Note: the PDK is modified. The flow below ran on IHP SG13G2 with a modified .lib file, in which the cells' delays, pin capacitances and power were randomly rescaled. The results are therefore not those of the original IHP SG13G2. The other PDK files (.lef, .gds, wire RC) are unchanged.

$ cat src/rtl/mem_wait_ctrl.sv
// Core-to-memory access controller: one latched request, WAIT_CYCLES wait states, one-cycle ready pulse; read/write ready at request+WAIT_CYCLES+2.
// Requests are only taken in IDLE; define MEM_CTRL_WBUF_EN for a one-entry posted write buffer (writes ready next cycle, non-hit requests stall until drain).
module mem_wait_ctrl #(
  parameter int DATA_WIDTH  = 16,
  parameter int WAIT_CYCLES = 2
) (
  input  logic                  clk,
  input  logic                  rst_n,
  input  logic [DATA_WIDTH-1:0] i_core_addr,
  input  logic [DATA_WIDTH-1:0] i_core_wdata,
  input  logic                  i_core_r_en,
  input  logic                  i_core_w_en,
  output logic [DATA_WIDTH-1:0] o_core_rdata,
  output logic                  o_core_ready,
  output logic                  o_conflict,
  output logic [DATA_WIDTH-1:0] o_mem_addr,
  output logic [DATA_WIDTH-1:0] o_mem_wdata,
  output logic                  o_mem_w_en,
  input  logic [DATA_WIDTH-1:0] i_mem_rdata
);

  localparam logic [3:0] WAIT_INIT = 4'(WAIT_CYCLES);

  typedef enum logic [1:0] {
    S_IDLE,
    S_WAIT,
    S_DONE
  } state_t;

  state_t                state_q, state_d;
  logic [3:0]            count_q, count_d;
  logic                  op_wr_q, op_wr_d;
  logic [DATA_WIDTH-1:0] addr_q, addr_d;
  logic [DATA_WIDTH-1:0] wdata_q, wdata_d;
  logic [DATA_WIDTH-1:0] rdata_q, rdata_d;
  logic                  conflict_q, conflict_d;
  logic                  ready;
  logic                  mem_w_en;
  logic                  req;

`ifdef MEM_CTRL_WBUF_EN
  // The posted write lives in addr_q/wdata_q; nothing else may touch them while it is pending.
  logic                  wb_vld_q, wb_vld_d;
`endif

  assign req = i_core_r_en | i_core_w_en;

  always_comb begin
    state_d    = state_q;
    count_d    = count_q;
    op_wr_d    = op_wr_q;
    addr_d     = addr_q;
    wdata_d    = wdata_q;
    rdata_d    = rdata_q;
    conflict_d = conflict_q;
    ready      = 1'b0;
    mem_w_en   = 1'b0;
`ifdef MEM_CTRL_WBUF_EN
    wb_vld_d   = wb_vld_q;
`endif

    case (state_q)
      S_IDLE: begin
`ifdef MEM_CTRL_WBUF_EN
        if (req) begin
          if (!wb_vld_q) begin
            addr_d  = i_core_addr;
            wdata_d = i_core_wdata;
            op_wr_d = i_core_w_en;
            count_d = WAIT_INIT;
            if (i_core_r_en && i_core_w_en) begin
              conflict_d = 1'b1;
            end
            if (i_core_w_en) begin
              wb_vld_d = 1'b1;
              state_d  = S_DONE;
            end else begin
              state_d  = S_WAIT;
            end
          end else if (!i_core_w_en && (i_core_addr == addr_q)) begin
            rdata_d = wdata_q;
            state_d = S_DONE;
          end
        end
`else
        if (req) begin
          addr_d  = i_core_addr;
          wdata_d = i_core_wdata;
          op_wr_d = i_core_w_en;
          count_d = WAIT_INIT;
          if (i_core_r_en && i_core_w_en) begin
            conflict_d = 1'b1;
          end
          state_d = S_WAIT;
        end
`endif
      end
      S_WAIT: begin
        if (count_q != 4'd0) begin
          count_d = count_q - 4'd1;
        end else begin
          if (op_wr_q) begin
            mem_w_en = 1'b1;
          end else begin
            rdata_d = i_mem_rdata;
          end
          state_d = S_DONE;
        end
      end
      S_DONE: begin
        ready   = 1'b1;
        state_d = S_IDLE;
      end
      default: begin
        state_d = S_IDLE;
      end
    endcase

`ifdef MEM_CTRL_WBUF_EN
    // Background drain; the FSM never enters WAIT while the buffer is full, so count is free.
    if (wb_vld_q) begin
      if (count_q != 4'd0) begin
        count_d = count_q - 4'd1;
      end else begin
        mem_w_en = 1'b1;
        wb_vld_d = 1'b0;
      end
    end
`endif
  end

  always_ff @(posedge clk or negedge rst_n) begin
    if (!rst_n) begin
      state_q    <= S_IDLE;
      count_q    <= 4'd0;
      op_wr_q    <= 1'b0;
      addr_q     <= '0;
      wdata_q    <= '0;
      rdata_q    <= '0;
      conflict_q <= 1'b0;
    end else begin
      state_q    <= state_d;
      count_q    <= count_d;
      op_wr_q    <= op_wr_d;
      addr_q     <= addr_d;
      wdata_q    <= wdata_d;
      rdata_q    <= rdata_d;
      conflict_q <= conflict_d;
    end
  end

`ifdef MEM_CTRL_WBUF_EN
  always_ff @(posedge clk or negedge rst_n) begin
    if (!rst_n) begin
      wb_vld_q <= 1'b0;
    end else begin
      wb_vld_q <= wb_vld_d;
    end
  end
`endif

  assign o_core_rdata = rdata_q;
  assign o_core_ready = ready;
  assign o_conflict   = conflict_q;
  assign o_mem_addr   = addr_q;
  assign o_mem_wdata  = wdata_q;
  assign o_mem_w_en   = mem_w_en;

endmodule

$ cat config.mk
export PLATFORM = ihp-sg13g2
export DESIGN_NAME = mem_wait_ctrl
export DESIGN_NICKNAME = d
export VERILOG_FILES = /design/src/rtl/mem_wait_ctrl.sv
export SDC_FILE = /design/constraint.sdc
export NUM_CORES = 1
export LEC_CHECK = 0
export BUFFER_PORTS_ARGS = -buffer_cell sg13g2_buf_2
export CORE_MARGIN = 25
export CORE_UTILIZATION = 25
export DETAILED_ROUTE_END_ITERATION = 8
export LIB_FILES = /design/modified/sg13g2_stdcell_typ_1p20V_25C.lib
export PLACE_DENSITY = 0.59
export SLEW_MARGIN = 10
export SYNTH_ARGS = -nofsm -noshare
export SYNTH_HDL_FRONTEND = slang
export SYNTH_SLANG_ARGS = --single-unit
$ cat constraint.sdc
create_clock -name clk -period 1.9 [get_ports clk]
set_clock_uncertainty 0.05 [all_clocks]
set_input_delay 0.38 -clock clk [delete_from_list [all_inputs] [get_ports clk]]
set_output_delay 0.38 -clock clk [all_outputs]
set_load 0.02 [all_outputs]
$ cat ihp-sg13g2_excerpts/config.mk
# Some lines of ihp-sg13g2/config.mk
# A value set with ?= is a default, which the design's own settings replace.
export DONT_USE_CELLS += \
sg13g2_lgcp_1 \
sg13g2_sighold \
sg13g2_slgcp_1 \
sg13g2_dfrbp_2
export IO_PLACER_V ?= Metal2
export IO_PLACER_H ?= Metal3
export MIN_ROUTING_LAYER    ?= Metal2
export MAX_ROUTING_LAYER    ?= Metal5
$ cat ihp-sg13g2_excerpts/tech.lef
# Some lines of ihp-sg13g2/lef/sg13g2_tech.lef
LAYER Metal1
  TYPE ROUTING ;
  DIRECTION HORIZONTAL ;
  PITCH 0.42 ;
  WIDTH 0.16 ;
END Metal1
LAYER Metal2
  TYPE ROUTING ;
  DIRECTION VERTICAL ;
  PITCH 0.48 ;
  WIDTH 0.20 ;
END Metal2
LAYER Metal3
  TYPE ROUTING ;
  DIRECTION HORIZONTAL ;
  PITCH 0.42 ;
  WIDTH 0.20 ;
END Metal3
LAYER Metal4
  TYPE ROUTING ;
  DIRECTION VERTICAL ;
  PITCH 0.48 ;
  WIDTH 0.20 ;
END Metal4
LAYER Metal5
  TYPE ROUTING ;
  DIRECTION HORIZONTAL ;
  PITCH 0.42 ;
  WIDTH 0.20 ;
END Metal5
# Some lines of ihp-sg13g2/lef/sg13g2_stdcell.lef
SITE CoreSite
  CLASS CORE ;
  SIZE 0.48 BY 3.78 ;
END CoreSite
$ cat ihp-sg13g2_excerpts/setRC.tcl
# Some lines of ihp-sg13g2/setRC.tcl
# kohm/um and pF/um, for estimates until the routed wires are extracted.
set_layer_rc -layer Metal2 -resistance 2.53519E-03 -capacitance 1.69121E-04
set_layer_rc -layer Metal3 -resistance 1.54329E-03 -capacitance 1.82832E-04
set_layer_rc -layer Metal4 -resistance 6.31424E-04 -capacitance 1.66454E-04
set_layer_rc -layer Metal5 -resistance 6.84051E-04 -capacitance 8.57431E-05
set_wire_rc -signal -resistance 2.07259E-03 -capacitance 1.73072E-04
set_wire_rc -clock -resistance 2.48603E-03 -capacitance 1.44812E-04
$ cat ihp-sg13g2_excerpts/modified/cells.lib
/* Modified .lib (not the original IHP SG13G2 values) */
/* An excerpt, not the whole library; the values are the modified ones that the flow read. It holds,
   for a selection of cell families, the type with the most instances after synthesis. Some cells of
   the worst setup path after synthesis are included. Some of that path's arcs have their delay
   table, with only the index points near the path's slews and loads. Of an arc's conditions, only
   those that set its delay on the path are kept. The other tables are samples, cut to their first
   index points. Other cells, attributes and tables are omitted. */
/* /design/modified/sg13g2_stdcell_typ_1p20V_25C.lib (modified) */
library (sg13g2_stdcell_typ_1p20V_25C) {
  delay_model : table_lookup;
  capacitive_load_unit (1,pf);
  leakage_power_unit : "1pW";
  time_unit : "1ns";
  voltage_unit : "1V";
  input_threshold_pct_fall : 50;
  input_threshold_pct_rise : 50;
  nom_voltage : 1.2;
  output_threshold_pct_fall : 50;
  output_threshold_pct_rise : 50;
  slew_lower_threshold_pct_fall : 20;
  slew_lower_threshold_pct_rise : 20;
  slew_upper_threshold_pct_fall : 80;
  slew_upper_threshold_pct_rise : 80;
  power_lut_template (POWER_7x7ds1) {
    variable_1 : input_transition_time;
    variable_2 : total_output_net_capacitance;
  }
  lu_table_template (TIMING_DELAY_7x7ds1) {
    variable_1 : input_net_transition;
    variable_2 : total_output_net_capacitance;
  }
  power_lut_template (passive_POWER_7x1ds1) {
    variable_1 : input_transition_time;
  }
  cell (sg13g2_a21oi_1) {
    area : 9.072;
    cell_leakage_power : 90.4368;
    pin (Y) {
      direction : "output";
      function : "!((A1*A2)+B1)";
      timing () {
        related_pin : "A1";
        timing_sense : negative_unate;
        timing_type : combinational;
        cell_rise (TIMING_DELAY_7x7ds1) {
          index_1 ("0.0186, 0.0966");
          index_2 ("0.001, 0.0234, 0.039");
          values ( \
            "0.0450338, 0.171555, 0.257987", \
            "0.0697419, 0.202716, 0.289554" \
          );
        }
      }
    }
    pin (A1) {
      direction : "input";
      capacitance : 0.00467158;
    }
    pin (A2) {
      direction : "input";
      capacitance : 0.00472671;
    }
    pin (B1) {
      direction : "input";
      capacitance : 0.00446135;
    }
  }
  cell (sg13g2_and2_1) {
    area : 9.072;
    cell_leakage_power : 132.106;
    pin (X) {
      direction : "output";
      function : "(A*B)";
      timing () {
        related_pin : "A";
        timing_sense : positive_unate;
        timing_type : combinational;
        cell_rise (TIMING_DELAY_7x7ds1) {
          index_1 ("0.0186, 0.0966");
          index_2 ("0.001, 0.0234, 0.039");
          values ( \
            "0.0895016, 0.182361, 0.24136", \
            "0.132958, 0.227131, 0.286027" \
          );
        }
      }
    }
    pin (A) {
      direction : "input";
      capacitance : 0.00355958;
    }
    pin (B) {
      direction : "input";
      capacitance : 0.00355057;
    }
  }
  cell (sg13g2_buf_2) {
    area : 9.072;
    cell_leakage_power : 201.515;
    pin (X) {
      direction : "output";
      function : "A";
      timing () {
        related_pin : "A";
        timing_sense : positive_unate;
        timing_type : combinational;
        cell_rise (TIMING_DELAY_7x7ds1) {
          index_1 ("0.0186, 0.0966, 0.174");
          index_2 ("0.001, 0.0468, 0.078, 0.1296");
          values ( \
            "0.0527042, 0.11863, 0.159769, 0.227403", \
            "0.0878979, 0.15484, 0.195934, 0.263521", \
            "0.110669, 0.179003, 0.22016, 0.287831" \
          );
        }
      }
    }
    pin (A) {
      direction : "input";
      capacitance : 0.0031693;
    }
  }
  cell (sg13g2_dfrbpq_1) {
    area : 48.9888;
    cell_leakage_power : 648.355;
    pin (Q) {
      direction : "output";
      function : "IQ";
      timing () {
        related_pin : "CLK";
        timing_sense : non_unate;
        timing_type : rising_edge;
        cell_rise (TIMING_DELAY_7x7ds1) {
          index_1 ("0.0186, 0.0966, 0.174");
          index_2 ("0.001, 0.0234, 0.039");
          values ( \
            "0.17038, 0.241496, 0.28871", \
            "0.211332, 0.283075, 0.330416", \
            "0.239312, 0.310923, 0.358251" \
          );
        }
      }
    }
    pin (CLK) {
      direction : "input";
      capacitance : 0.00423761;
      internal_power () {
        rise_power (passive_POWER_7x1ds1) {
          index_1 ("0.0186, 0.0966, 0.174");
          values ( \
            "0.0130352, 0.0125794, 0.0126105" \
          );
        }
      }
    }
    pin (D) {
      direction : "input";
      capacitance : 0.00217202;
    }
    pin (RESET_B) {
      direction : "input";
      capacitance : 0.00778259;
    }
    ff (IQ,IQN) {
      clear : "RESET_B'";
      clocked_on : "CLK";
      next_state : "D";
    }
  }
  cell (sg13g2_inv_1) {
    area : 5.4432;
    cell_leakage_power : 83.7943;
    pin (Y) {
      direction : "output";
      function : "!(A)";
      timing () {
        related_pin : "A";
        timing_sense : negative_unate;
        timing_type : combinational;
        cell_rise (TIMING_DELAY_7x7ds1) {
          index_1 ("0.0186, 0.0966, 0.174");
          index_2 ("0.001, 0.0234, 0.039");
          values ( \
            "0.0238551, 0.0984804, 0.148639", \
            "0.0462067, 0.14776, 0.199917", \
            "0.0573728, 0.186795, 0.245035" \
          );
        }
      }
    }
    pin (A) {
      direction : "input";
      capacitance : 0.00364166;
    }
  }
  cell (sg13g2_mux2_1) {
    area : 18.144;
    cell_leakage_power : 201.998;
    pin (X) {
      direction : "output";
      function : "(!S*A0)+(S*A1)";
      timing () {
        related_pin : "S";
        timing_sense : negative_unate;
        timing_type : combinational;
        when : "(A0 * !A1)";
        cell_fall (TIMING_DELAY_7x7ds1) {
          index_1 ("0.0966, 0.174, 0.3294");
          index_2 ("0.001, 0.0234");
          values ( \
            "0.240789, 0.333196", \
            "0.270572, 0.362814", \
            "0.313295, 0.405668" \
          );
        }
      }
      internal_power () {
        related_pin : "S";
        rise_power (POWER_7x7ds1) {
          index_1 ("0.0186, 0.0966");
          index_2 ("0.001, 0.0234, 0.039");
          values ( \
            "0.0166105, 0.017307, 0.0173573", \
            "0.0164433, 0.0171045, 0.0172114" \
          );
        }
      }
    }
    pin (A0) {
      direction : "input";
      capacitance : 0.00408741;
    }
    pin (A1) {
      direction : "input";
      capacitance : 0.00424038;
    }
    pin (S) {
      direction : "input";
      capacitance : 0.00742396;
    }
  }
  cell (sg13g2_nand2b_1) {
    area : 9.072;
    cell_leakage_power : 129.904;
    pin (Y) {
      direction : "output";
      function : "!(!A_N*B)";
      timing () {
        related_pin : "A_N";
        timing_sense : positive_unate;
        timing_type : combinational;
        cell_rise (TIMING_DELAY_7x7ds1) {
          index_1 ("0.0186, 0.0966");
          index_2 ("0.001, 0.0234, 0.039");
          values ( \
            "0.061987, 0.1399, 0.19169", \
            "0.101675, 0.180267, 0.23228" \
          );
        }
      }
      internal_power () {
        related_pin : "B";
        rise_power (POWER_7x7ds1) {
          index_1 ("0.0186, 0.0966");
          index_2 ("0.001, 0.0234");
          values ( \
            "0.00395194, 0.00424811", \
            "0.00367209, 0.00399297" \
          );
        }
      }
    }
    pin (A_N) {
      direction : "input";
      capacitance : 0.00235429;
    }
    pin (B) {
      direction : "input";
      capacitance : 0.00317664;
    }
  }
  cell (sg13g2_nor2_1) {
    area : 7.2576;
    cell_leakage_power : 83.7527;
    pin (Y) {
      direction : "output";
      function : "!(A+B)";
      timing () {
        related_pin : "A";
        timing_sense : negative_unate;
        timing_type : combinational;
        cell_rise (TIMING_DELAY_7x7ds1) {
          index_1 ("0.0186, 0.0966");
          index_2 ("0.001, 0.0234, 0.039");
          values ( \
            "0.0486596, 0.200584, 0.304727", \
            "0.0761083, 0.236686, 0.34118" \
          );
        }
      }
    }
    pin (A) {
      direction : "input";
      capacitance : 0.0035576;
    }
    pin (B) {
      direction : "input";
      capacitance : 0.0034153;
    }
  }
  cell (sg13g2_o21ai_1) {
    area : 9.072;
    cell_leakage_power : 163.366;
    pin (Y) {
      direction : "output";
      function : "!((A1+A2)*B1)";
      timing () {
        related_pin : "A1";
        timing_sense : negative_unate;
        timing_type : combinational;
        cell_rise (TIMING_DELAY_7x7ds1) {
          index_1 ("0.0186, 0.0966");
          index_2 ("0.001, 0.0234, 0.039");
          values ( \
            "0.0641678, 0.214682, 0.317745", \
            "0.0915344, 0.245791, 0.349125" \
          );
        }
      }
    }
    pin (A1) {
      direction : "input";
      capacitance : 0.00421444;
    }
    pin (A2) {
      direction : "input";
      capacitance : 0.00417575;
    }
    pin (B1) {
      direction : "input";
      capacitance : 0.00401204;
    }
  }
  cell (sg13g2_or2_2) {
    area : 10.8864;
    cell_leakage_power : 183.25;
    pin (X) {
      direction : "output";
      function : "(A+B)";
      timing () {
        related_pin : "A";
        timing_sense : positive_unate;
        timing_type : combinational;
        cell_rise (TIMING_DELAY_7x7ds1) {
          index_1 ("0.0186, 0.0966");
          index_2 ("0.001, 0.0468");
          values ( \
            "0.0719036, 0.149242", \
            "0.116772, 0.19494" \
          );
        }
      }
    }
    pin (A) {
      direction : "input";
      capacitance : 0.00272626;
    }
    pin (B) {
      direction : "input";
      capacitance : 0.00253483;
    }
  }
}
# results with the modified .lib
# Use of the excerpt's cells after synthesis
# synth_cell_usage
cell,n,area_um2
dfrbpq_1,56,2743.4
mux2_1,42,762.0
nand2b_1,4,36.3
nor2_1,4,29.0
inv_1,4,21.8
buf_2,3,27.2
o21ai_1,3,27.2
or2_2,2,21.8
a21oi_1,2,18.1
and2_1,1,9.1
types not in the excerpt (14),25,377.4
all cells,146,4073.3

# Worst setup path after synthesis, arc by arc
# OpenSTA, ideal clock, no wires.
# synth_launch
kind,input to register
input_arrival_ns,0.3800
# synth_arcs
cell,pins,edges,in_slew_ns,fanout,output_load_pF,cell_delay_ns
nor2_1,A to Y,fall to rise,0.0000,2,0.0059,0.0748
nand2b_1,A_N to Y,rise to rise,0.0750,1,0.0032,0.0985
buf_2,A to X,rise to rise,0.0473,8,0.0486,0.1343
buf_2,A to X,rise to rise,0.1014,10,0.0749,0.1934
mux2_1,S to X,rise to fall,0.1514,1,0.0022,0.2668
# synth_capture
arrival_ns,1.1478
t_required_ns,1.7106
path_slack_ns,0.5628

# results with the modified .lib
==> qor.txt <==
Yosys cell types: 24
ANT nets after route: 0
Arrival @ worst endpoint: 1.66 ns
vias: 1487
cells on worst reg2reg path: 5
WL Metal2: 4670 um
routed length on Metal3: 4020 um
input/output buffers: 102
number of global-route vias before repair: 1698
Final min period: 1.61 ns
Yosys warnings: 1
PwrDens: 1150 nW/um^2
H-Tree Depth: 3
worst hold path startpoint: o_conflict
most common cell after layout, fill and taps aside: buf_2
setup TNS: 0 ns
largest net degree at the start of global routing: 9
fmax: 0.622 GHz
total congestion overflow: 0
Worst Hold Class: flop to flop
Metal4 Wirelength: 17 um
worst r2r dst: o_core_rdata[0]
register area share after synthesis: 67.4%
initial antenna violation count: 0
Synthesized Nets: 198
Sw Ratio: 23.1%
Yosys reg bits: 56
Area Growth Syn to Fin: 28.1%
TritonCTS clock tree: done
Core Region: 15900 sq um
Die Y: 178 um
Static Leakage: 852 nW
DR vias/cell: 5.51
Hold Path End: o_conflict
Max Root-Sink Buffers: 2
sequential power share: 50.5%
nature of the critical path startpoint: flop
row cnt: 33
die width: 178 um
RSZ-0062 raised after global routing: no
Comb pwr share: 39.3%
I/O pin count: 103
crit-path max FO: 7
fin. max-slew vios: 0
GRT Total Usage: 3.81%
Avg Cell Area, Syn: 27.9 sq um
Starting Density: 25.7%
DIE AREA: 31600 sq um
Hold Path Depth: 1
residual DRC count: 0
Synth Cell Area: 4070 sq um
worst slew pin tran: 0.297 ns
crit share post-route: 84.6%
Pwr Total: 6.00 mW
Internal: 4.61 mW
drt first-iter violations: 33
Syn Inst Count: 146
Final Hold Vio Count: 0
max-fanout violation count: 0
cts bufs inserted: 9
r2r startpoint: count_q[0]
setup slack, reg-to-reg: 0.29 ns
VDD IR max: 4.75 mV
Post-CTS Setup Inserts: 0
DP HPWL: 7230 um
CP Class: flop to flop
Worst-Skew Late Latency: 0.23 ns
Routed WL per cell: 32.3 um
Tapcell Cnt: 0
Rel. slew slack: 88.1%
highest-count cells in the layout ignoring fill and taps: buf_2 (102), dfrbpq_1 (56), mux2_1 (42)
DR pass1 iterations: 4
Final #Nets: 324
crit path capture type: flop
share of cells above drive strength 1: 47.8%
Routed WL: 8710 um
Hold Buf Count CTS: 0
final RePlAce weighted congestion: 0.533
ant diodes: 0
NetSw: 1.38 mW
status: finished clean
Clock power frac: 10.2%
worst endpoint required time: 1.95 ns
CTS Sinks: 56
max capacitance violation total: 0
root buf cell: buf_4
first-pass GRT wire length: 12700 um
Setup-failing EPs final: 0
Clock Pin Slew Worst Setup and Hold Paths: 0.06 ns
post-CTS sizing: 0
-- metal layers --
metal,share of wire [%],vias to the layer above,GRT usage (%)
Metal4,0.20,0,0
Metal3,46,6,6.38
Metal2,54,676,9.14
Metal1,-,805,-
Metal5,0,-,0
-- cell usage after synthesis --
master    instances  area (sq um)
dfrbpq_1         56          2740
mux2_1           42           762
mux2_2            6           120
inv_1             4          21.8
nand2b_1          4          36.3
nand3_1           4          36.3
nor2_1            4          29.0
buf_2             3          27.2
nor3_1            3          27.2
o21ai_1           3          27.2
a21oi_1           2          18.1
nor2b_2           2          25.4
or2_2             2          21.8
a22oi_1           1          10.8
and2_1            1          9.07
buf_16            1          45.4
buf_4             1          14.5
buf_8             1          23.6
nand2_1           1          7.26
nand2b_2          1          14.5
nand4_1           1          10.9
nor2b_1           1          9.07
nor4_1            1          10.9
nor4_2            1          21.8
-- cell type report --
type | count | area (sq um)
clock buffers | 9 | 131
fillers | 1026 | 10600
inverters | 4 | 21.8
multi-input cells | 80 | 1200
flip-flops and latches | 56 | 2740
repair buffers | 121 | 1120
-- worst max-delay path, cell delays in order, from the launching register on --
cell and delay (ns):
dfrbpq_1 0.25, nor4_2 0.21, nor2b_2 0.20, nor2b_2 0.33
buf_1 0.17, mux2_2 0.26
-- stage by stage --
stage / area [sq um] / setup WS (ns) / util [%] / std cells / hold WS, ns
final: 5220 / 0.292 / 32.9 / 270 / 0.282
after global routing: 5220 / 0.159 / 32.9 / 270 / 0.273
after CTS: 5220 / 0.280 / 32.9 / 270 / 0.286
after detailed placement: 5090 / 0.291 / 32.1 / 261 / 0.278
after global placement: 5090 / 0.322 / 32.1 / 261 / 0.273
after floorplan: 4070 / 0.563 / - / 146 / 0.291
-- power groups by stage --
| stage | clock network, mW | logic, mW | registers (mW) |
|---|---|---|---|
| after global placement | 0 | 2.39 | 3.06 |
| after global routing | 0.673 | 2.49 | 3.08 |
| after floorplan | 0 | 1.24 | 3.32 |
| after detailed placement | 0 | 2.39 | 3.07 |
| final | 0.614 | 2.35 | 3.03 |
| after CTS | 0.632 | 2.40 | 3.04 |
-- worst max path at each step --
stage,startpoint,endpoint,slack (ns),cells after the start
final,count_q[0],o_core_rdata[0],0.29,5
after global placement,count_q[0],o_core_rdata[1],0.32,5
after detailed placement,count_q[0],o_core_rdata[0],0.29,5
after global routing,count_q[1],o_mem_w_en,0.16,4
after floorplan,i_core_r_en,o_mem_addr[0],0.56,5
after CTS,count_q[0],o_core_rdata[0],0.28,5
-- kinds of logic after synthesis --
logic type | count (synthesis) | share of synthesized area [%]
DFF | 56 | 67.4
muxes | 48 | 21.6
and+or+nand+nor | 26 | 6.37
buffers and inverters | 10 | 3.25
AOI/OAI and AO/OA | 6 | 1.38
-- sequential cells by signal, summed over array words and instances, names as in the netlist --
register / count
count_q: 4
state_q: 2
op_wr_q: 1
o_mem_addr: 16
o_core_rdata: 16
o_conflict: 1
o_mem_wdata: 16
No activity file was read; power rests on OpenSTA's default activity.
